[src/rtl/avalon_st_msg_tx_if.sv]
// ---------------------------------------------------------------------------
// avalon_st_msg_tx_if
//
// Signal bundle for the message transmitter: the parallel message handshake
// on one side and the Avalon-ST stream (readyLatency 0) on the other.
//
// Signals:
//   msg_valid / msg_ready   message offer / block can capture
//   msg_data                whole message, byte i = msg_data[8i+7:8i]
//   msg_len                 message length in bytes
//   msg_error               mark the packet errored
//   out_valid / out_ready   stream handshake
//   out_startofpacket       first beat of packet
//   out_endofpacket         last beat of packet
//   out_data                beat data, big-endian byte order
//   out_empty               unused bytes in the last beat
//   out_error               packet error, eop beat only
//
// Modports:
//   master  the transmitter (drives the stream and msg_ready)
//   slave   the environment (offers messages, sinks the stream)
// ---------------------------------------------------------------------------
interface avalon_st_msg_tx_if #(
    parameter int DATA_WIDTH  = 64,
    parameter int EMPTY_WIDTH = 3,
    parameter int MAX_BYTES   = 64,
    parameter int LEN_W       = 7
);
    logic                   msg_valid;
    logic                   msg_ready;
    logic [MAX_BYTES*8-1:0] msg_data;
    logic [LEN_W-1:0]       msg_len;
    logic                   msg_error;

    logic                   out_valid;
    logic                   out_ready;
    logic                   out_startofpacket;
    logic                   out_endofpacket;
    logic [DATA_WIDTH-1:0]  out_data;
    logic [EMPTY_WIDTH-1:0] out_empty;
    logic                   out_error;

    modport master (
        input  msg_valid, msg_data, msg_len, msg_error, out_ready,
        output msg_ready, out_valid, out_startofpacket, out_endofpacket,
               out_data, out_empty, out_error
    );

    modport slave (
        output msg_valid, msg_data, msg_len, msg_error, out_ready,
        input  msg_ready, out_valid, out_startofpacket, out_endofpacket,
               out_data, out_empty, out_error
    );
endinterface

[src/rtl/avalon_st_msg_tx.sv]
// ---------------------------------------------------------------------------
// avalon_st_msg_tx
//
// Avalon-ST source that captures one whole message per handshake and streams
// it out DATA_WIDTH/8 bytes per beat, big-endian (message byte 0 lands in the
// top byte lane of the first beat). readyLatency is 0.
//
// Ports:
//   clk         clock, all logic on the rising edge
//   reset_n     asynchronous active-low reset, synchronous release expected
//   bus         avalon_st_msg_tx_if.master: message handshake + stream
//   drop_pulse  one-cycle pulse when an illegal-length message is discarded
//   busy        high while a packet is being sent
// ---------------------------------------------------------------------------
module avalon_st_msg_tx #(
    parameter int DATA_WIDTH  = 64,
    parameter int EMPTY_WIDTH = 3,
    parameter int MAX_BYTES   = 64,
    parameter int LEN_W       = 7
) (
    input  logic                  clk,
    input  logic                  reset_n,
    avalon_st_msg_tx_if.master    bus,
    output logic                  drop_pulse,
    output logic                  busy
);

    localparam int BPB       = DATA_WIDTH / 8;
    localparam int MAX_BEATS = MAX_BYTES / BPB;
    localparam int BEAT_W    = $clog2(MAX_BEATS + 1);
    localparam int MSG_W     = MAX_BYTES * 8;

    typedef enum logic {
        IDLE,
        SEND
    } state_t;

    state_t                 state_q;
    logic [MSG_W-1:0]       msgData_q;
    logic [LEN_W-1:0]       msgLen_q;
    logic                   msgError_q;
    logic [BEAT_W-1:0]      beats_q;
    logic [BEAT_W-1:0]      beatIdx_q;
    logic [EMPTY_WIDTH-1:0] lastEmpty_q;

    logic                   outValid_q;
    logic                   outSop_q;
    logic                   outEop_q;
    logic [DATA_WIDTH-1:0]  outData_q;
    logic [EMPTY_WIDTH-1:0] outEmpty_q;
    logic                   outError_q;
    logic                   drop_q;

    logic                   lenLegal;
    logic [LEN_W:0]         lenRound;
    logic [BEAT_W-1:0]      capBeats;
    logic [LEN_W-1:0]       negLen;
    logic [EMPTY_WIDTH-1:0] capEmpty;
    logic [BEAT_W-1:0]      nextIdx;
    logic [BEAT_W-1:0]      lastIdx;
    logic                   onLast;
    logic                   nextIsLast;
    logic [DATA_WIDTH-1:0]  firstBeat;
    logic [DATA_WIDTH-1:0]  nextBeat;

    // Extract beat k of a message: byte 8k+j goes to lane j counted from the
    // top of the word; lanes past the message length are forced to zero so
    // stale bytes in the capture register never leak onto the bus.
    function automatic logic [DATA_WIDTH-1:0] packBeat(
        input logic [MSG_W-1:0]  data,
        input logic [LEN_W-1:0]  len,
        input logic [BEAT_W-1:0] k
    );
        logic [MSG_W-1:0]      shifted;
        logic [DATA_WIDTH-1:0] beat;
        int                    base;
        shifted = data >> (int'(k) * DATA_WIDTH);
        base    = int'(k) * BPB;
        beat    = '0;
        for (int j = 0; j < BPB; j++) begin
            if (base + j < int'(len)) begin
                beat[DATA_WIDTH-1-8*j -: 8] = shifted[8*j +: 8];
            end
        end
        return beat;
    endfunction

    // Capture-time arithmetic. Beat count is ceil(len/BPB); because BPB is a
    // power of two the padding in the last beat is simply (-len) mod BPB.
    assign lenLegal  = (bus.msg_len != '0) && (bus.msg_len <= LEN_W'(MAX_BYTES));
    assign lenRound  = {1'b0, bus.msg_len} + (LEN_W+1)'(BPB - 1);
    assign capBeats  = BEAT_W'(lenRound >> EMPTY_WIDTH);
    assign negLen    = -bus.msg_len;
    assign capEmpty  = negLen[EMPTY_WIDTH-1:0];
    assign firstBeat = packBeat(bus.msg_data, bus.msg_len, '0);

    // Look-ahead for the beat that follows the one currently on the bus, so
    // every stream output can be loaded straight into its register.
    assign nextIdx    = beatIdx_q + BEAT_W'(1);
    assign lastIdx    = beats_q - BEAT_W'(1);
    assign onLast     = (beatIdx_q == lastIdx);
    assign nextIsLast = (nextIdx == lastIdx);
    assign nextBeat   = packBeat(msgData_q, msgLen_q, nextIdx);

    // Control FSM with registered stream outputs. In SEND the bus registers
    // only move on an accepted beat, which keeps them stable under
    // backpressure and guarantees valid never drops without a transfer.
    always_ff @(posedge clk or negedge reset_n) begin
        if (!reset_n) begin
            state_q     <= IDLE;
            msgData_q   <= '0;
            msgLen_q    <= '0;
            msgError_q  <= 1'b0;
            beats_q     <= '0;
            beatIdx_q   <= '0;
            lastEmpty_q <= '0;
            outValid_q  <= 1'b0;
            outSop_q    <= 1'b0;
            outEop_q    <= 1'b0;
            outData_q   <= '0;
            outEmpty_q  <= '0;
            outError_q  <= 1'b0;
            drop_q      <= 1'b0;
        end else begin
            drop_q <= 1'b0;
            case (state_q)
                IDLE: begin
                    if (bus.msg_valid) begin
                        if (lenLegal) begin
                            state_q     <= SEND;
                            msgData_q   <= bus.msg_data;
                            msgLen_q    <= bus.msg_len;
                            msgError_q  <= bus.msg_error;
                            beats_q     <= capBeats;
                            beatIdx_q   <= '0;
                            lastEmpty_q <= capEmpty;
                            outValid_q  <= 1'b1;
                            outSop_q    <= 1'b1;
                            outData_q   <= firstBeat;
                            if (capBeats == BEAT_W'(1)) begin
                                outEop_q   <= 1'b1;
                                outEmpty_q <= capEmpty;
                                outError_q <= bus.msg_error;
                            end else begin
                                outEop_q   <= 1'b0;
                                outEmpty_q <= '0;
                                outError_q <= 1'b0;
                            end
                        end else begin
                            drop_q <= 1'b1;
                        end
                    end
                end

                SEND: begin
                    if (bus.out_ready) begin
                        if (onLast) begin
                            state_q    <= IDLE;
                            outValid_q <= 1'b0;
                            outSop_q   <= 1'b0;
                            outEop_q   <= 1'b0;
                            outData_q  <= '0;
                            outEmpty_q <= '0;
                            outError_q <= 1'b0;
                        end else begin
                            beatIdx_q <= nextIdx;
                            outSop_q  <= 1'b0;
                            outData_q <= nextBeat;
                            outEop_q  <= nextIsLast;
                            if (nextIsLast) begin
                                outEmpty_q <= lastEmpty_q;
                                outError_q <= msgError_q;
                            end else begin
                                outEmpty_q <= '0;
                                outError_q <= 1'b0;
                            end
                        end
                    end
                end

                default: begin
                    state_q    <= IDLE;
                    outValid_q <= 1'b0;
                end
            endcase
        end
    end

    assign bus.msg_ready         = (state_q == IDLE);
    assign busy                  = (state_q == SEND);
    assign drop_pulse            = drop_q;
    assign bus.out_valid         = outValid_q;
    assign bus.out_startofpacket = outSop_q;
    assign bus.out_endofpacket   = outEop_q;
    assign bus.out_data          = outData_q;
    assign bus.out_empty         = outEmpty_q;
    assign bus.out_error         = outError_q;

endmodule
[src/flat_wrapper.sv]
// flat-port wrapper written by rule: the top's interface ports become plain ports
module avalon_st_msg_tx_flat 
#(
    parameter int DATA_WIDTH  = 64,
    parameter int EMPTY_WIDTH = 3,
    parameter int MAX_BYTES   = 64,
    parameter int LEN_W       = 7
)
  (clk, reset_n, drop_pulse, busy, bus_msg_valid, bus_msg_data, bus_msg_len, bus_msg_error, bus_out_ready, bus_msg_ready, bus_out_valid, bus_out_startofpacket, bus_out_endofpacket, bus_out_data, bus_out_empty, bus_out_error);
  avalon_st_msg_tx_if #(.DATA_WIDTH(DATA_WIDTH), .EMPTY_WIDTH(EMPTY_WIDTH), .MAX_BYTES(MAX_BYTES), .LEN_W(LEN_W)) bus_i ();
  input  logic clk;
  input  logic reset_n;
  output logic drop_pulse;
  output logic busy;
  input wire logic [$bits(bus_i.msg_valid)-1:0] bus_msg_valid;
  input wire logic [$bits(bus_i.msg_data)-1:0] bus_msg_data;
  input wire logic [$bits(bus_i.msg_len)-1:0] bus_msg_len;
  input wire logic [$bits(bus_i.msg_error)-1:0] bus_msg_error;
  input wire logic [$bits(bus_i.out_ready)-1:0] bus_out_ready;
  output wire logic [$bits(bus_i.msg_ready)-1:0] bus_msg_ready;
  output wire logic [$bits(bus_i.out_valid)-1:0] bus_out_valid;
  output wire logic [$bits(bus_i.out_startofpacket)-1:0] bus_out_startofpacket;
  output wire logic [$bits(bus_i.out_endofpacket)-1:0] bus_out_endofpacket;
  output wire logic [$bits(bus_i.out_data)-1:0] bus_out_data;
  output wire logic [$bits(bus_i.out_empty)-1:0] bus_out_empty;
  output wire logic [$bits(bus_i.out_error)-1:0] bus_out_error;
  assign bus_i.msg_valid = bus_msg_valid;
  assign bus_i.msg_data = bus_msg_data;
  assign bus_i.msg_len = bus_msg_len;
  assign bus_i.msg_error = bus_msg_error;
  assign bus_i.out_ready = bus_out_ready;
  assign bus_msg_ready = bus_i.msg_ready;
  assign bus_out_valid = bus_i.out_valid;
  assign bus_out_startofpacket = bus_i.out_startofpacket;
  assign bus_out_endofpacket = bus_i.out_endofpacket;
  assign bus_out_data = bus_i.out_data;
  assign bus_out_empty = bus_i.out_empty;
  assign bus_out_error = bus_i.out_error;
  avalon_st_msg_tx #(.DATA_WIDTH(DATA_WIDTH), .EMPTY_WIDTH(EMPTY_WIDTH), .MAX_BYTES(MAX_BYTES), .LEN_W(LEN_W)) u_core (.clk(clk), .reset_n(reset_n), .bus(bus_i), .drop_pulse(drop_pulse), .busy(busy));
endmodule
[config.mk]
export PLATFORM = asap7
export DESIGN_NAME = avalon_st_msg_tx_flat
export DESIGN_NICKNAME = d
export VERILOG_FILES = /design/src/rtl/avalon_st_msg_tx_if.sv /design/src/rtl/avalon_st_msg_tx.sv /design/src/flat_wrapper.sv
export SDC_FILE = /design/constraint.sdc
export NUM_CORES = 1
export LEC_CHECK = 0
export ABC_AREA = 1
export BUFFER_PORTS_ARGS = -buffer_cell BUFx2_ASAP7_75t_R
export CORE_MARGIN = 1.5
export CORE_UTILIZATION = 40
export CORNER = WC
export DETAILED_ROUTE_END_ITERATION = 10
export SYNTH_ARGS = -nofsm -noshare
export SYNTH_HDL_FRONTEND = slang
export SYNTH_SLANG_ARGS = --single-unit
[constraint.sdc]
# times in ps, capacitances in fF
create_clock -name clk -period 449 [get_ports clk]
set_clock_uncertainty 20 [all_clocks]
set_input_delay 89.8 -clock clk [delete_from_list [all_inputs] [get_ports clk]]
set_output_delay 89.8 -clock clk [all_outputs]
set_load 1 [all_outputs]
[asap7_excerpts/config.mk]
# From asap7/config.mk (excerpt)
# A value set with ?= is a default, which the design's own settings replace.
export DONT_USE_CELLS          = *x1p*_ASAP7* *xp*_ASAP7*
export DONT_USE_CELLS          += SDF* ICG*
export PLACE_DENSITY ?= 0.60
export MIN_ROUTING_LAYER       ?= M2
export MIN_CLK_ROUTING_LAYER   ?= M4
export MAX_ROUTING_LAYER       ?= M7
[asap7_excerpts/tech.lef]
# From asap7/lef/asap7_tech_1x_201209.lef (excerpt)
LAYER M1
  TYPE ROUTING ;
  DIRECTION VERTICAL ;
  PITCH 0.036 ;
  WIDTH 0.018 ;
END M1
LAYER M2
  TYPE ROUTING ;
  DIRECTION HORIZONTAL ;
  WIDTH 0.018 ;
  PITCH 0.045 0.036 ;
END M2
LAYER M3
  TYPE ROUTING ;
  DIRECTION VERTICAL ;
  PITCH 0.036 ;
  WIDTH 0.018 ;
END M3
LAYER M4
  TYPE ROUTING ;
  DIRECTION HORIZONTAL ;
  PITCH 0.048 ;
  WIDTH 0.024 ;
END M4
LAYER M5
  TYPE ROUTING ;
  DIRECTION VERTICAL ;
  PITCH 0.048 ;
  WIDTH 0.024 ;
END M5
LAYER M6
  TYPE ROUTING ;
  DIRECTION HORIZONTAL ;
  PITCH 0.064 ;
  WIDTH 0.032 ;
END M6
LAYER M7
  TYPE ROUTING ;
  DIRECTION VERTICAL ;
  PITCH 0.064 ;
  WIDTH 0.032 ;
  TYPE ROUTING ;
  DIRECTION VERTICAL ;
END M7
# From asap7/lef/asap7sc7p5t_28_R_1x_220121a.lef (excerpt)
SITE asap7sc7p5t
  CLASS CORE ;
  SIZE 0.054 BY 0.270 ;
END asap7sc7p5t
[asap7_excerpts/setRC.tcl]
# From asap7/setRC.tcl (excerpt)
# kohm/um and fF/um, for estimates until the routed wires are extracted.
set_layer_rc -layer M2 -resistance 4.62311E-02 -capacitance 1.84542E-01
set_layer_rc -layer M3 -resistance 3.63251E-02 -capacitance 1.53955E-01
set_layer_rc -layer M4 -resistance 2.03083E-02 -capacitance 1.89434E-01
set_layer_rc -layer M5 -resistance 1.93005E-02 -capacitance 1.71593E-01
set_layer_rc -layer M6 -resistance 1.18619E-02 -capacitance 1.76146E-01
set_layer_rc -layer M7 -resistance 1.25311E-02 -capacitance 1.47030E-01
set_wire_rc -signal -resistance 3.23151E-02 -capacitance 1.73323E-01
set_wire_rc -clock -resistance 5.13971E-02 -capacitance 1.44549E-01
[asap7_excerpts/cells.lib]
/* Parts of the Liberty data used for synthesis and timing (excerpt, values as in the source). It
   holds, for a selection of cell families, the type with the most instances after synthesis of run
   1. It also covers part of the worst setup path after layout of run 1. Delay tables are given for
   some arcs of that path. All files have the units and conditions of the first. Other cells,
   attributes and tables are omitted. */
/* asap7/lib/NLDM/asap7sc7p5t_AO_RVT_SS_nldm_211120.lib.gz */
library (asap7sc7p5t_AO_RVT_SS_nldm_211120) {
  delay_model : table_lookup;
  capacitive_load_unit (1,ff);
  leakage_power_unit : "1pW";
  time_unit : "1ps";
  voltage_unit : "1V";
  input_threshold_pct_fall : 50;
  input_threshold_pct_rise : 50;
  nom_temperature : 100;
  nom_voltage : 0.63;
  output_threshold_pct_fall : 50;
  output_threshold_pct_rise : 50;
  slew_lower_threshold_pct_fall : 10;
  slew_lower_threshold_pct_rise : 10;
  slew_upper_threshold_pct_fall : 90;
  slew_upper_threshold_pct_rise : 90;
  operating_conditions (PVT_0P63V_100C) {
    process : 1;
    temperature : 100;
    voltage : 0.63;
  }
  cell (AO21x1_ASAP7_75t_R) {
    area : 0.08748;
    leakage_power () {
      value : 1595.57;
    }
    pin (Y) {
      direction : output;
      function : "(A1 * A2) + (B)";
    }
    pin (A1) {
      direction : input;
      capacitance : 0.514506;
      rise_capacitance : 0.514506;
      fall_capacitance : 0.50706;
    }
    pin (A2) {
      direction : input;
      capacitance : 0.528252;
      rise_capacitance : 0.528014;
      fall_capacitance : 0.528252;
    }
    pin (B) {
      direction : input;
      capacitance : 0.529141;
      rise_capacitance : 0.525341;
      fall_capacitance : 0.529141;
    }
  }
}
/* asap7/lib/NLDM/asap7sc7p5t_INVBUF_RVT_SS_nldm_220122.lib.gz */
library (asap7sc7p5t_INVBUF_RVT_SS_nldm_211120) {
  lu_table_template (delay_template_7x7_x1) {
    variable_1 : input_net_transition;
    variable_2 : total_output_net_capacitance;
  }
  cell (BUFx2_ASAP7_75t_R) {
    area : 0.0729;
    leakage_power () {
      value : 1885.9;
    }
    pin (Y) {
      direction : output;
      function : "A";
    }
    pin (A) {
      direction : input;
      capacitance : 0.5065;
      rise_capacitance : 0.5065;
      fall_capacitance : 0.506375;
    }
  }
  cell (BUFx6f_ASAP7_75t_R) {
    area : 0.1458;
    pin (Y) {
      direction : output;
      function : "A";
      timing () {
        related_pin : "A";
        timing_sense : positive_unate;
        timing_type : combinational;
        cell_rise (delay_template_7x7_x1) {
          index_1 ("5, 10, 20, 40, 80, 160, 320");
          index_2 ("2.88, 5.76, 11.52, 23.04, 46.08, 92.16, 184.32");
          values ( \
            "20.5335, 24.3213, 31.0418, 43.7513, 68.6791, 118.332, 217.476", \
            "22.4354, 26.2877, 32.9521, 45.683, 70.6435, 120.283, 219.439", \
            "26.0903, 29.8465, 36.5101, 49.2132, 74.2049, 123.891, 223.056", \
            "32.6793, 36.4116, 43.1712, 55.8653, 80.8319, 130.511, 229.672", \
            "41.9632, 45.89, 52.7456, 65.4894, 90.5078, 140.126, 239.295", \
            "55.0518, 59.2984, 66.3618, 79.146, 104.113, 153.693, 252.871", \
            "72.2747, 77.3622, 84.9622, 97.9026, 122.668, 172.183, 271.924" \
          );
        }
      }
    }
    pin (A) {
      direction : input;
      capacitance : 1.11924;
      rise_capacitance : 1.11924;
      fall_capacitance : 1.11802;
    }
  }
  cell (INVx1_ASAP7_75t_R) {
    area : 0.04374;
    leakage_power () {
      value : 707.158;
    }
    pin (Y) {
      direction : output;
      function : "!A";
    }
    pin (A) {
      direction : input;
      capacitance : 0.578766;
      rise_capacitance : 0.578766;
      fall_capacitance : 0.578112;
    }
  }
}
/* asap7/lib/NLDM/asap7sc7p5t_OA_RVT_SS_nldm_211120.lib.gz */
library (asap7sc7p5t_OA_RVT_SS_nldm_211120) {
  lu_table_template (delay_template_7x7_x1) {
    variable_1 : input_net_transition;
    variable_2 : total_output_net_capacitance;
  }
  cell (OA21x2_ASAP7_75t_R) {
    area : 0.10206;
    pin (Y) {
      direction : output;
      function : "(A1 * B) + (A2 * B)";
      timing () {
        related_pin : "A2";
        timing_sense : positive_unate;
        timing_type : combinational;
        cell_fall (delay_template_7x7_x1) {
          index_1 ("5, 10, 20, 40, 80, 160, 320");
          index_2 ("1.44, 2.88, 5.76, 11.52, 23.04, 46.08, 92.16");
          values ( \
            "36.3542, 41.6425, 50.3107, 65.4492, 93.8916, 149.887, 261.491", \
            "37.5115, 42.8057, 51.4947, 66.6282, 95.089, 151.069, 262.691", \
            "40.2472, 45.5464, 54.2292, 69.3836, 97.8438, 153.856, 265.462", \
            "46.4492, 51.7218, 60.1648, 75.3019, 103.77, 159.76, 271.35", \
            "56.8295, 62.3002, 71.2346, 86.4536, 114.849, 170.728, 282.341", \
            "70.5312, 76.339, 85.5369, 101.148, 129.934, 185.633, 297.183", \
            "88.6394, 95.0506, 104.884, 120.912, 149.792, 206.081, 318.103" \
          );
        }
      }
    }
    pin (A1) {
      direction : input;
      capacitance : 0.513005;
      rise_capacitance : 0.508331;
      fall_capacitance : 0.513005;
    }
    pin (A2) {
      direction : input;
      capacitance : 0.542924;
      rise_capacitance : 0.542924;
      fall_capacitance : 0.542145;
    }
    pin (B) {
      direction : input;
      capacitance : 0.531608;
      rise_capacitance : 0.531608;
      fall_capacitance : 0.525547;
    }
  }
}
/* asap7/lib/NLDM/asap7sc7p5t_SEQ_RVT_SS_nldm_220123.lib */
library (asap7sc7p5t_SEQ_RVT_SS_nldm_220123) {
  cell (DFFASRHQNx1_ASAP7_75t_R) {
    area : 0.37908;
    leakage_power () {
      value : 4004.39;
    }
    pin (QN) {
      direction : output;
      function : "IQN";
    }
    pin (CLK) {
      direction : input;
      capacitance : 0.433982;
      rise_capacitance : 0.433982;
      fall_capacitance : 0.433396;
    }
    pin (D) {
      direction : input;
      capacitance : 0.527811;
      rise_capacitance : 0.527811;
      fall_capacitance : 0.521693;
    }
    pin (RESETN) {
      direction : input;
      capacitance : 0.704025;
      rise_capacitance : 0.704025;
      fall_capacitance : 0.701066;
    }
    pin (SETN) {
      direction : input;
      capacitance : 1.02641;
      rise_capacitance : 1.02641;
      fall_capacitance : 1.0259;
    }
    ff (IQN,IQNN) {
      clear : "!SETN";
      clocked_on : "CLK";
      next_state : "!D";
      preset : "!RESETN";
    }
  }
}
/* asap7/lib/NLDM/asap7sc7p5t_SIMPLE_RVT_SS_nldm_211120.lib.gz */
library (asap7sc7p5t_SIMPLE_RVT_SS_nldm_211120) {
  cell (NOR2x1_ASAP7_75t_R) {
    area : 0.08748;
    leakage_power () {
      value : 1352.53;
    }
    pin (Y) {
      direction : output;
      function : "(!A * !B)";
    }
    pin (A) {
      direction : input;
      capacitance : 0.940205;
      rise_capacitance : 0.913092;
      fall_capacitance : 0.940205;
    }
    pin (B) {
      direction : input;
      capacitance : 0.955654;
      rise_capacitance : 0.955654;
      fall_capacitance : 0.953931;
    }
  }
}
======== Cells and area after synthesis of run 1, for the excerpt's cell types ========
instances and area
  cell type         number  total area (sq um)
  NOR2x1            780     68.234
  DFFASRHQNx1       603     228.585
  AO21x1            533     46.627
  INVx1             232     10.148
  BUFx2             155     11.300
  OA21x2            105     10.716
  BUFx6f            20      2.916
  other types (25)  860     102.133
  all cells         3288    480.659

======== Cell delays on the worst setup path of the routed design of run 1 ========
Loads are pin plus wire capacitance. Wire resistance can move a delay away from a plain table lookup.
start of the path
  path type ............................... register -> register
  clock arrival at the launching flip-flop .. 144.4 ps
arc by arc
  cell type    arc      transitions  input wire delay (ps)  slew at the input (ps)  output load (fF)  arc delay (ps)
  DFFASRHQNx1  CLK->QN  rise->fall   0.0                    21.6                    1.19              92.5
  BUFx6f       A->Y     fall->fall   0.1                    40.9                    10.58             43.7
  INVx6        A->Y     fall->rise   0.9                    26.8                    6.00              18.4
  BUFx6f       A->Y     rise->rise   0.3                    21.8                    12.82             36.2
  BUFx6f       A->Y     rise->rise   4.5                    41.5                    19.56             48.8
  OAI22x1      A1->Y    rise->fall   8.0                    62.1                    4.33              46.9
  AND2x2       B->Y     fall->fall   2.1                    61.1                    0.73              44.4
  OA21x2       A2->Y    fall->fall   0.1                    13.3                    1.07              37.1
  OAI21x1      A1->Y    fall->rise   0.0                    16.1                    2.18              27.7
  NOR2x1       B->Y     rise->fall   0.5                    42.7                    0.98              23.0
  NAND2x1      A->Y     fall->rise   0.1                    32.3                    0.96              26.2
  AOI21x1      A2->Y    rise->fall   0.0                    27.9                    0.59              15.5
at the end point
  arrival ................................. 621.4 ps
  required time ........................... 553.1 ps
  slack ................................... -68.3 ps

==> results of run 1 <==
## cell usage after synthesis (all sizes together), types with 10 or more instances
library cell,instances,area (um^2)
DFFASRHQN,603,229
OAI22,144,21.0
AO21,533,46.6
XOR2,10,1.60
NAND2,149,13.3
OA21,105,10.7
AND3,11,0.962
BUF,241,21.2
INV,239,10.6
AOI21,170,19.8
AOI22,62,9.04
NOR2,783,68.7
AND2,51,4.46
OAI21,133,15.5
NAND3,40,6.81
## metrics by stage
step | setup WS [ps] | utilization | instance area, um^2 | instances | hold slack (ps)
4_1_cts | -65.3 | 0.564 | 670 | 5984 | -42.8
6_report | -68.3 | 0.592 | 703 | 6222 | 8.12
5_1_grt | -85.3 | 0.592 | 703 | 6222 | -1.60
3_5_place_dp | -71.9 | 0.486 | 577 | 4912 | 80.7
3_3_place_gp | -68.9 | 0.486 | 577 | 4912 | 80.1
2_1_floorplan | -55.7 | - | 512 | 3890 | 41.6
## state kept, by name (all words and copies together), names as in the netlist
name and cells:
u_core.beatIdx_q 4, u_core.beats_q 4, u_core.bus.out_data 64, u_core.bus.out_empty 3, u_core.bus.out_endofpacket 1, u_core.bus.out_error 1, u_core.bus.out_startofpacket 1, u_core.bus.out_valid 1
u_core.busy 1, u_core.drop_pulse 1, u_core.lastEmpty_q 3, u_core.msgData_q 512, u_core.msgError_q 1, u_core.msgLen_q 6
## logic make-up after synthesis
kind of cell,after synthesis
AOI/OAI and AO/OA,1147
xor gates and xnor gates,11
adders and majority gates,1
buffers and inverters,480
DFF,603
other,1
and+or+nand+nor,1045
## metal layers
layer	vias up	share of wire
M1	15400	-
M2	24000	0.38
M3	3673	0.42
M4	501	0.15
M5	8	0.042
M6	0	0
M7	-	0
## worst paths after layout
check	end	slack, ps	depth (start not counted)
worst max-delay path	u_core.bus.out_data[2]$_DFFE_PN0P_	-68	11
worst min-delay path	u_core.msgData_q[105]$_DFFE_PN0P_	8	4
worst max register to register	u_core.bus.out_data[2]$_DFFE_PN0P_	-68	11
worst min register to register	u_core.bus.out_valid$_DFFE_PN0P_	80	2
max in group asynchronous	u_core.msgData_q[74]$_DFFE_PN0P_	290	3
min in group asynchronous	u_core.msgData_q[422]$_DFFE_PN0P_	19	3
## timing repair
action                                  4_1_cts  5_1_grt
gates cloned                                  0       41
hold buffers                                998      185
setup buffers                                 8       19
endpoints found under the hold margin       622      184
pin swaps                                    28       55
endpoints found under the setup margin       77      520
## critical path, cell delays in order (launching register included)
cell and delay [ps]:
DFFASRHQNx1 93, BUFx6f 44, INVx6 18, BUFx6f 36, BUFx6f 49, OAI22x1 47
AND2x2 44, OA21x2 37, OAI21x1 28, NOR2x1 23, NAND2x1 26, AOI21x1 16
## power by group through the flow
stage / sequential [mW] / clock (mW) / combinational, mW
floorplan: 2.66 / 0 / 3.56
global placement: 2.73 / 0 / 4.61
detailed placement: 2.73 / 0 / 4.64
CTS: 2.71 / 1.00 / 4.84
global route: 2.77 / 1.04 / 5.29
finish: 2.74 / 0.994 / 5.07
## area by class of cell
| cell class | count | area [um^2] |
|---|---|---|
| flip-flops and latches | 603 | 229 |
| clock buffers | 57 | 14.3 |
| repair buffers | 2189 | 186 |
| fillers | 5879 | 484 |
| tie cells | 603 | 26.4 |
| inverters | 239 | 11.0 |
| multi-input cells | 2204 | 226 |
| clock inverters | 9 | 1.24 |
| well taps | 318 | 9.27 |
==> impl_metrics.json, run 1 <==
{
  "n_antenna_cell": 0,
  "die_width_um": 37.7,
  "slew-limit-headroom": 0.459,
  "drtIter0Drc": 887,
  "cts_buffers": 39,
  "grt_pass1_vias": 36600,
  "detailed_place_hpwl_mm": 12.3,
  "hold_class": "in2reg",
  "final_common_cell": "BUFx2",
  "tritoncts": "built",
  "syn-cell-area_um2": 481,
  "min_period_ps": 517,
  "ys_warn_count": 1,
  "vias": 43500,
  "synthDistinctLibCells": 32,
  "use_m2": 0.342,
  "cp-startpoint": "u_core.beatIdx_q[0]$_DFFE_PN0P_",
  "grtUsageTotal": 0.132,
  "synth.avg_cell_area_um2": 0.146,
  "num-nets-final": 6403,
  "ys_seq_area_frac": 0.476,
  "clk_pin_slew_ps": 22,
  "timing.final.ws_setup_ps": -68.3,
  "core-area_mm2": 0.00119,
  "ios": 598,
  "numPortBuffers": 597,
  "gr-usage-m4": 0.0522,
  "grtUsagem3": 0.226,
  "min_from": "bus_msg_data[105]",
  "initial_core_util": 0.405,
  "crit_path_end_kind": "register",
  "ant_nets": 0,
  "maxCapViolations": 0,
  "synth_compound_area_frac": 0.255,
  "critPathLaunchType": "register",
  "most-common-layout-cells": "BUFx2, NOR2x1, DFFASRHQNx1, TIEHIx1, AO21x1",
  "tightest_slew_ps": 173,
  "top_usage_layer": "M2",
  "cp_max_fo": 15,
  "switchingPower_mw": 3.69,
  "synth_comb_area_leader": "compound AO/OA/AOI/OAI gates",
  "hold_violations": 0,
  "async_reset_ff_frac": 1.00,
  "grt_pass1_wl_mm": 23.0,
  "cts_buffer_depth": 3,
  "arrival_ps": 621,
  "synthToLayoutAreaGrowth_pct": 46.2,
  "min_period_over_period": 1.15,
  "synth-seq-cells": 603,
  "via_per_inst": 7.00,
  "overflow": 0,
  "worstSetupPathType": "reg2reg",
  "combPwrFrac": 0.576,
  "vdd_drop_max_v": 0.00475,
  "status": "complete, but fails checks",
  "ys.flop_type": "DFFASRHQNx1",
  "power.total_mw": 8.81,
  "die_h_um": 37.7,
  "insertion_delay_ps": 145,
  "rows": 127,
  "setup_viol": 145,
  "slew_viol_final": 0,
  "drive_above_1_share": 0.430,
  "setup_tns_ps": -4534,
  "drc": 0,
  "drt-m2-wl_mm": 6.46,
  "pwr-share-seq": 0.311,
  "routed-wl-m3_mm": 7.19,
  "violations": "setup timing",
  "cp.required_ps": 553,
  "clockRootBuffer": "BUFx8",
  "powerDensity_mw_per_mm2": 12500,
  "p_leak_nw": 7560,
  "clock_power_share": 0.113,
  "grt_max_degree": 52,
  "syn_inst": 3288,
  "internal_power_mw": 5.11,
  "postRouteWirelength_mm": 17.0,
  "h-tree-depth": 2,
  "wl_per_cell_um": 2.73,
  "die-area_mm2": 0.00142,
  "synth_xor_area_frac": 0.00367,
  "gp_congestion": 0.611,
  "rsz0062_at_grt": "true",
  "r2r_start": "u_core.beatIdx_q[0]$_DFFE_PN0P_",
  "synthSimpleGateAreaFrac": 0.199,
  "cts_sinks": 603,
  "synth_fa_ha_area_frac": 0.000273,
  "fmax_ghz": 1.93,
  "dr_wl_m4_mm": 2.59,
  "switching_share": 0.419,
  "drt_pre_antenna_iters": 6
}
(Power assumes the default switching activity.)
==> run 2: changes to the inputs <==
- SKIP_CTS_REPAIR_TIMING: not set -> 1
==> run 2 against run 1 <==
  * The run ends with hold timing, setup timing unresolved
  * Utilization fell by 2.6 points
  * Largest power group unchanged
  * Largest cell class unchanged
  * Clock power is essentially flat
  * Sequential share of layout area grew 1.5 points
  * Count of clock-buffer cells in the layout unchanged
  * Global-route usage decreased by 0.70 points
  * Flip-flop and latch count unchanged
  * Critical path type unchanged
  * Final area down 4.3%
  * Sequential power barely moved
  * Final cell count decreased by 3.7%
  * Combinational power decreased by 3%
  * Setup slack lost 0.26 ps
==> impl_metrics.json, run 2 (synthesized netlist as in run 1, its figures left out) <==
{
  "status": "complete, but fails checks",
  "violations": "hold timing, setup timing",
  "grt_pass1_vias": 31200,
  "drt_pre_antenna_iters": 4,
  "worstSetupPathType": "reg2reg",
  "hold_violations": 40,
  "clk_pin_slew_ps": 23,
  "clockRootBuffer": "BUFx8",
  "n_antenna_cell": 0,
  "power.total_mw": 8.65,
  "maxCapViolations": 0,
  "cts_buffer_depth": 3,
  "cp_max_fo": 32,
  "dpl_cell_area_um2": 577,
  "largest_register_ffs": 512,
  "timing.final.ws_setup_ps": -68.6,
  "critPathLaunchType": "register",
  "rsz0062_at_grt": "true",
  "whs_ps": -35.3,
  "rows": 127,
  "powerDensity_mw_per_mm2": 12900,
  "insertion_delay_ps": 145,
  "grtUsageTotal": 0.125,
  "ant_nets": 0,
  "numPortBuffers": 597,
  "ios": 598,
  "p_leak_nw": 6700,
  "drive_above_1_share": 0.394,
  "vdd_drop_max_v": 0.00421,
  "arrival_ps": 599,
  "postRouteWirelength_mm": 16.1,
  "hold_class": "in2reg",
  "detailed_place_hpwl_mm": 12.3,
  "via_per_inst": 6.97,
  "die-area_mm2": 0.00142,
  "drtIter0Drc": 968,
  "overflow": 0,
  "setup_viol": 75,
  "slew-limit-headroom": 0.460,
  "cp.required_ps": 530,
  "cts_buffers": 39,
  "die_width_um": 37.7,
  "num-nets-final": 6170,
  "tightest_slew_ps": 173,
  "die_h_um": 37.7,
  "grt_pass1_wl_mm": 21.4,
  "final_common_cell": "BUFx2",
  "fmax_ghz": 1.93,
  "h-tree-depth": 2,
  "vias": 41800,
  "core-area_mm2": 0.00119,
  "cts_sinks": 603,
  "drc": 0,
  "crit_path_end_kind": "register",
  "gp_congestion": 0.611,
  "initial_core_util": 0.405,
  "stdcell_area_um2": 673,
  "grt_max_degree": 58,
  "wl_per_cell_um": 2.68,
  "most-common-layout-cells": "BUFx2, NOR2x1, DFFASRHQNx1, TIEHIx1, AO21x1",
  "min_period_over_period": 1.15,
  "slew_viol_final": 0,
  "tritoncts": "built",
  "top_register": "u_core.msgData_q",
  "synthToLayoutAreaGrowth_pct": 39.9,
  "min_period_ps": 518
}
[run 2: changes by cell type in the layout (fill, tap and decap cells not counted), sizes merged]
cell / before / now
BUF: 2246 / 2013
[run 2: layer usage]
layer | part of all wire | vias to the layer above | track usage | routed length (um)
M4 | 0.14 | 444 | 0.0492 | 2320
M1 | - | 14900 | - | -
M5 | 0.043 | 8 | 0.0421 | 683
M6 | 0.00019 | 0 | 0 | 3
M7 | 0 | - | 0 | 0
M3 | 0.41 | 3306 | 0.197 | 6660
M2 | 0.40 | 23100 | 0.337 | 6400
[run 2: layout make-up]
| cell class | instances | area [um^2] |
|---|---|---|
| clock buffers | 57 | 14.3 |
| clock inverters | 9 | 1.24 |
| fillers | 6165 | 514 |
| inverters | 239 | 10.9 |
| multi-input cells | 2204 | 222 |
| flip-flops and latches | 603 | 229 |
| well taps | 318 | 9.27 |
| tie cells | 603 | 26.4 |
| repair buffers | 1956 | 160 |
[run 2: worst paths after layout]
path / from / endpoint / slack [ps] / depth (start not counted)
max: u_core.beatIdx_q[1]$_DFFE_PN0P_ / u_core.bus.out_data[3]$_DFFE_PN0P_ / -69 / 10
min: bus_msg_data[260] / u_core.msgData_q[260]$_DFFE_PN0P_ / -35 / 2
max reg2reg: u_core.beatIdx_q[1]$_DFFE_PN0P_ / u_core.bus.out_data[3]$_DFFE_PN0P_ / -69 / 10
min reg2reg: u_core.bus.out_valid$_DFFE_PN0P_ / u_core.bus.out_valid$_DFFE_PN0P_ / 80 / 2
max in group asynchronous: reset_n / u_core.bus.out_error$_DFFE_PN0P_ / 285 / 3
min in group asynchronous: reset_n / u_core.msgData_q[228]$_DFFE_PN0P_ / 21 / 3
[run 2: worst max-delay path, cell delays in order (launching register included)]
cell and delay (ps):
DFFASRHQNx1 100, BUFx6f 44, BUFx3 32, NAND2x2 36
BUFx10 54, AND2x2 42, OA21x2 33, OAI21x1 24
NOR2x1 25, NAND2x1 20, AOI21x1 19
[run 2: per-stage QoR]
| stage | setup TNS [ps] | setup slack, ps | util | cells |
|---|---|---|---|---|
| finish | -4146 | -68.6 | 0.567 | 5989 |
| global route | -5302 | -83.5 | 0.567 | 5989 |
| CTS | -4961 | -82.1 | 0.499 | 4978 |
| detailed placement | -33264 | -71.9 | 0.486 | 4912 |
| global placement | -30678 | -68.9 | 0.486 | 4912 |
| floorplan | -4999 | -55.7 | - | 3890 |
[run 2: where the power goes]
part           internal (mW)  switching [mW]  leakage [nW]  total (mW)
registers               2.21           0.512          1620        2.72
clock network          0.528           0.464           322       0.992
logic                   2.29            2.64          4760        4.94
total                   5.02            3.62          6700        8.65
==> run 3: changes to the inputs <==
- clock period: 449 -> 539 ps (I/O delays scaled with it)
==> run 3 against run 2 <==
  * The run ends with hold timing unresolved
  * Sequential share of layout area increased by 0.69 points
  * Via count shrank 1.9%
  * Die area unchanged
  * Utilization shrank 1.1 points
  * Setup slack better by 75 ps
  * Combinational power down 21%
  * Register-to-register slack better by 75 ps
  * Count of clock-buffer cells in the layout increased by 4
  * Flip-flop and latch count stayed put
  * Sequential power down 17%
==> impl_metrics.json, run 3 (synthesized netlist as in run 1, its figures left out) <==
{
  "die_h_um": 37.7,
  "clockRootBuffer": "BUFx8",
  "grtUsagem3": 0.191,
  "grt_pass1_vias": 30400,
  "path_buf_inv": 3,
  "slew-limit-headroom": 0.372,
  "fmax_ghz": 1.88,
  "dr_wl_m4_mm": 2.24,
  "setup_viol": 0,
  "drive_above_1_share": 0.379,
  "violations": "hold timing",
  "grtUsageTotal": 0.123,
  "cts_buffer_depth": 3,
  "grt_pass1_wl_mm": 21.1,
  "hold_violations": 13,
  "die-area_mm2": 0.00142,
  "core-area_mm2": 0.00119,
  "cts_buffers": 39,
  "cp_max_fo": 41,
  "internal_power_mw": 4.06,
  "combPwrFrac": 0.555,
  "ios": 598,
  "cp_slowest_cell": "DFFASRHQNx1",
  "hold_class": "in2reg",
  "dp_cells": 4812,
  "num-nets-final": 6054,
  "vias": 41000,
  "worstSetupPathType": "reg2reg",
  "crit_path_max_incr_delay_ps": 92,
  "clock_power_share": 0.124,
  "overflow": 0,
  "rsz0062_at_grt": "true",
  "tritoncts": "built",
  "arrival_ps": 613,
  "cp.required_ps": 620,
  "synthToLayoutAreaGrowth_pct": 37.1,
  "min_period_ps": 533,
  "rows": 127,
  "drt_pre_antenna_iters": 4,
  "insertion_delay_ps": 145,
  "ant_nets": 0,
  "detailed_place_hpwl_mm": 12.0,
  "gp_congestion": 0.598,
  "pwr-share-seq": 0.321,
  "die_width_um": 37.7,
  "p_leak_nw": 6360,
  "crit_path_end_kind": "register",
  "h-tree-depth": 2,
  "clk_pin_slew_ps": 22,
  "status": "complete, but fails checks",
  "largest_register_ffs": 512,
  "maxCapViolations": 0,
  "tightest_slew_ps": 201,
  "drtIter0Drc": 1017,
  "vdd_drop_max_v": 0.00369,
  "routed-wl-m3_mm": 6.39,
  "gr-usage-m4": 0.0486,
  "numPortBuffers": 597,
  "final_common_cell": "BUFx2",
  "switchingPower_mw": 2.97,
  "drt-m2-wl_mm": 6.36,
  "cts_sinks": 603,
  "postRouteWirelength_mm": 15.7,
  "top_register": "u_core.msgData_q",
  "slew_viol_final": 0,
  "initial_core_util": 0.405,
  "grt_max_degree": 61,
  "power.total_mw": 7.03,
  "switching_share": 0.422,
  "cpLargestDelayFamily": "compound AO/OA/AOI/OAI gates",
  "min_period_over_period": 0.988,
  "critPathLaunchType": "register",
  "stdcell_count": 5878,
  "powerDensity_mw_per_mm2": 10700,
  "wl_per_cell_um": 2.68,
  "whs_ps": -15.0,
  "n_antenna_cell": 0,
  "top_usage_layer": "M2",
  "path_cells": "BUFx6f > INVx8 > NAND2x2 > BUFx8 > OAI22x1 > OA21x2 > OAI21x1 > NOR2x1 > NAND2x1 > AOI21x1",
  "drc": 0,
  "most-common-layout-cells": "BUFx2, NOR2x1, DFFASRHQNx1, TIEHIx1, AO21x1",
  "use_m2": 0.336,
  "via_per_inst": 6.97
}
==> run 3: changes by cell type in the layout (fill, tap and decap cells not counted), moves of 4 or more <==
| cell | before | now |
|---|---|---|
| BUFx12f | 28 | 9 |
| BUFx5 | 12 | 5 |
| BUFx8 | 11 | 15 |
| BUFx4f | 6 | 2 |
| BUFx3 | 54 | 36 |
| INVx2 | 9 | 3 |
| BUFx6f | 132 | 117 |
| INVx1 | 225 | 231 |
| BUFx2 | 1726 | 1670 |
==> run 3: routing by layer <==
layer / part of all wire / vias up
M3: 0.41 / 3143
M6: 0.000064 / 2
M2: 0.40 / 22700
M4: 0.14 / 459
M1: - / 14700
M5: 0.047 / 10
M7: 0 / -
==> run 3: cell type report <==
class                           instances  area [um^2]
Clock buffer                           61         15.5
Tap cell                              318         9.27
Sequential cell                       603          229
Clock inverter                         10         1.75
Timing Repair Buffer                 1839          146
Tie cell                              603         26.4
Inverter                              239         10.8
Multi-Input combinational cell       2204          221
Fill cell                            6180          528
Timing Repair inverter                  1       0.0875
==> run 3: worst register-to-register path, stage delays in order (launching register included) <==
cell and delay, ps:
DFFASRHQNx1 92, BUFx6f 48, INVx8 22, NAND2x2 19, BUFx8 57, OAI22x1 91
OA21x2 53, OAI21x1 28, NOR2x1 24, NAND2x1 18, AOI21x1 19
==> run 3: worst paths after layout <==
kind	start	endpoint	slack (ps)	cells after the start
worst max-delay path	u_core.beatIdx_q[0]$_DFFE_PN0P_	u_core.bus.out_data[39]$_DFFE_PN0P_	6	10
worst min-delay path	bus_msg_data[16]	u_core.msgData_q[16]$_DFFE_PN0P_	-15	2
worst max register to register	u_core.beatIdx_q[0]$_DFFE_PN0P_	u_core.bus.out_data[39]$_DFFE_PN0P_	6	10
worst min register to register	u_core.bus.out_data[41]$_DFFE_PN0P_	u_core.bus.out_data[41]$_DFFE_PN0P_	81	3
max in group asynchronous	reset_n	u_core.bus.out_data[34]$_DFFE_PN0P_	322	4
min in group asynchronous	reset_n	u_core.msgData_q[452]$_DFFE_PN0P_	12	3
==> run 3: power by group through the flow <==
stage,sequential (mW),clock [mW],combinational (mW)
floorplan,2.21,0,2.93
global placement,2.27,0,3.70
detailed placement,2.27,0,3.71
CTS,2.25,0.881,3.72
global route,2.28,0.913,4.07
finish,2.26,0.874,3.90
==> run 3: per-stage QoR <==
stage	setup WS (ps)	utilization	TNS (ps)	hold WS (ps)	cell area [um^2]
3_3_place_gp	2.28	0.477	0	80.6	567
4_1_cts	-10.4	0.492	-200	-50.0	584
6_report	6.36	0.555	0	-15.0	659
5_1_grt	-8.31	0.555	-108	-24.4	659
3_5_place_dp	1.46	0.477	0	81.9	567
2_1_floorplan	33.6	-	0	59.6	507
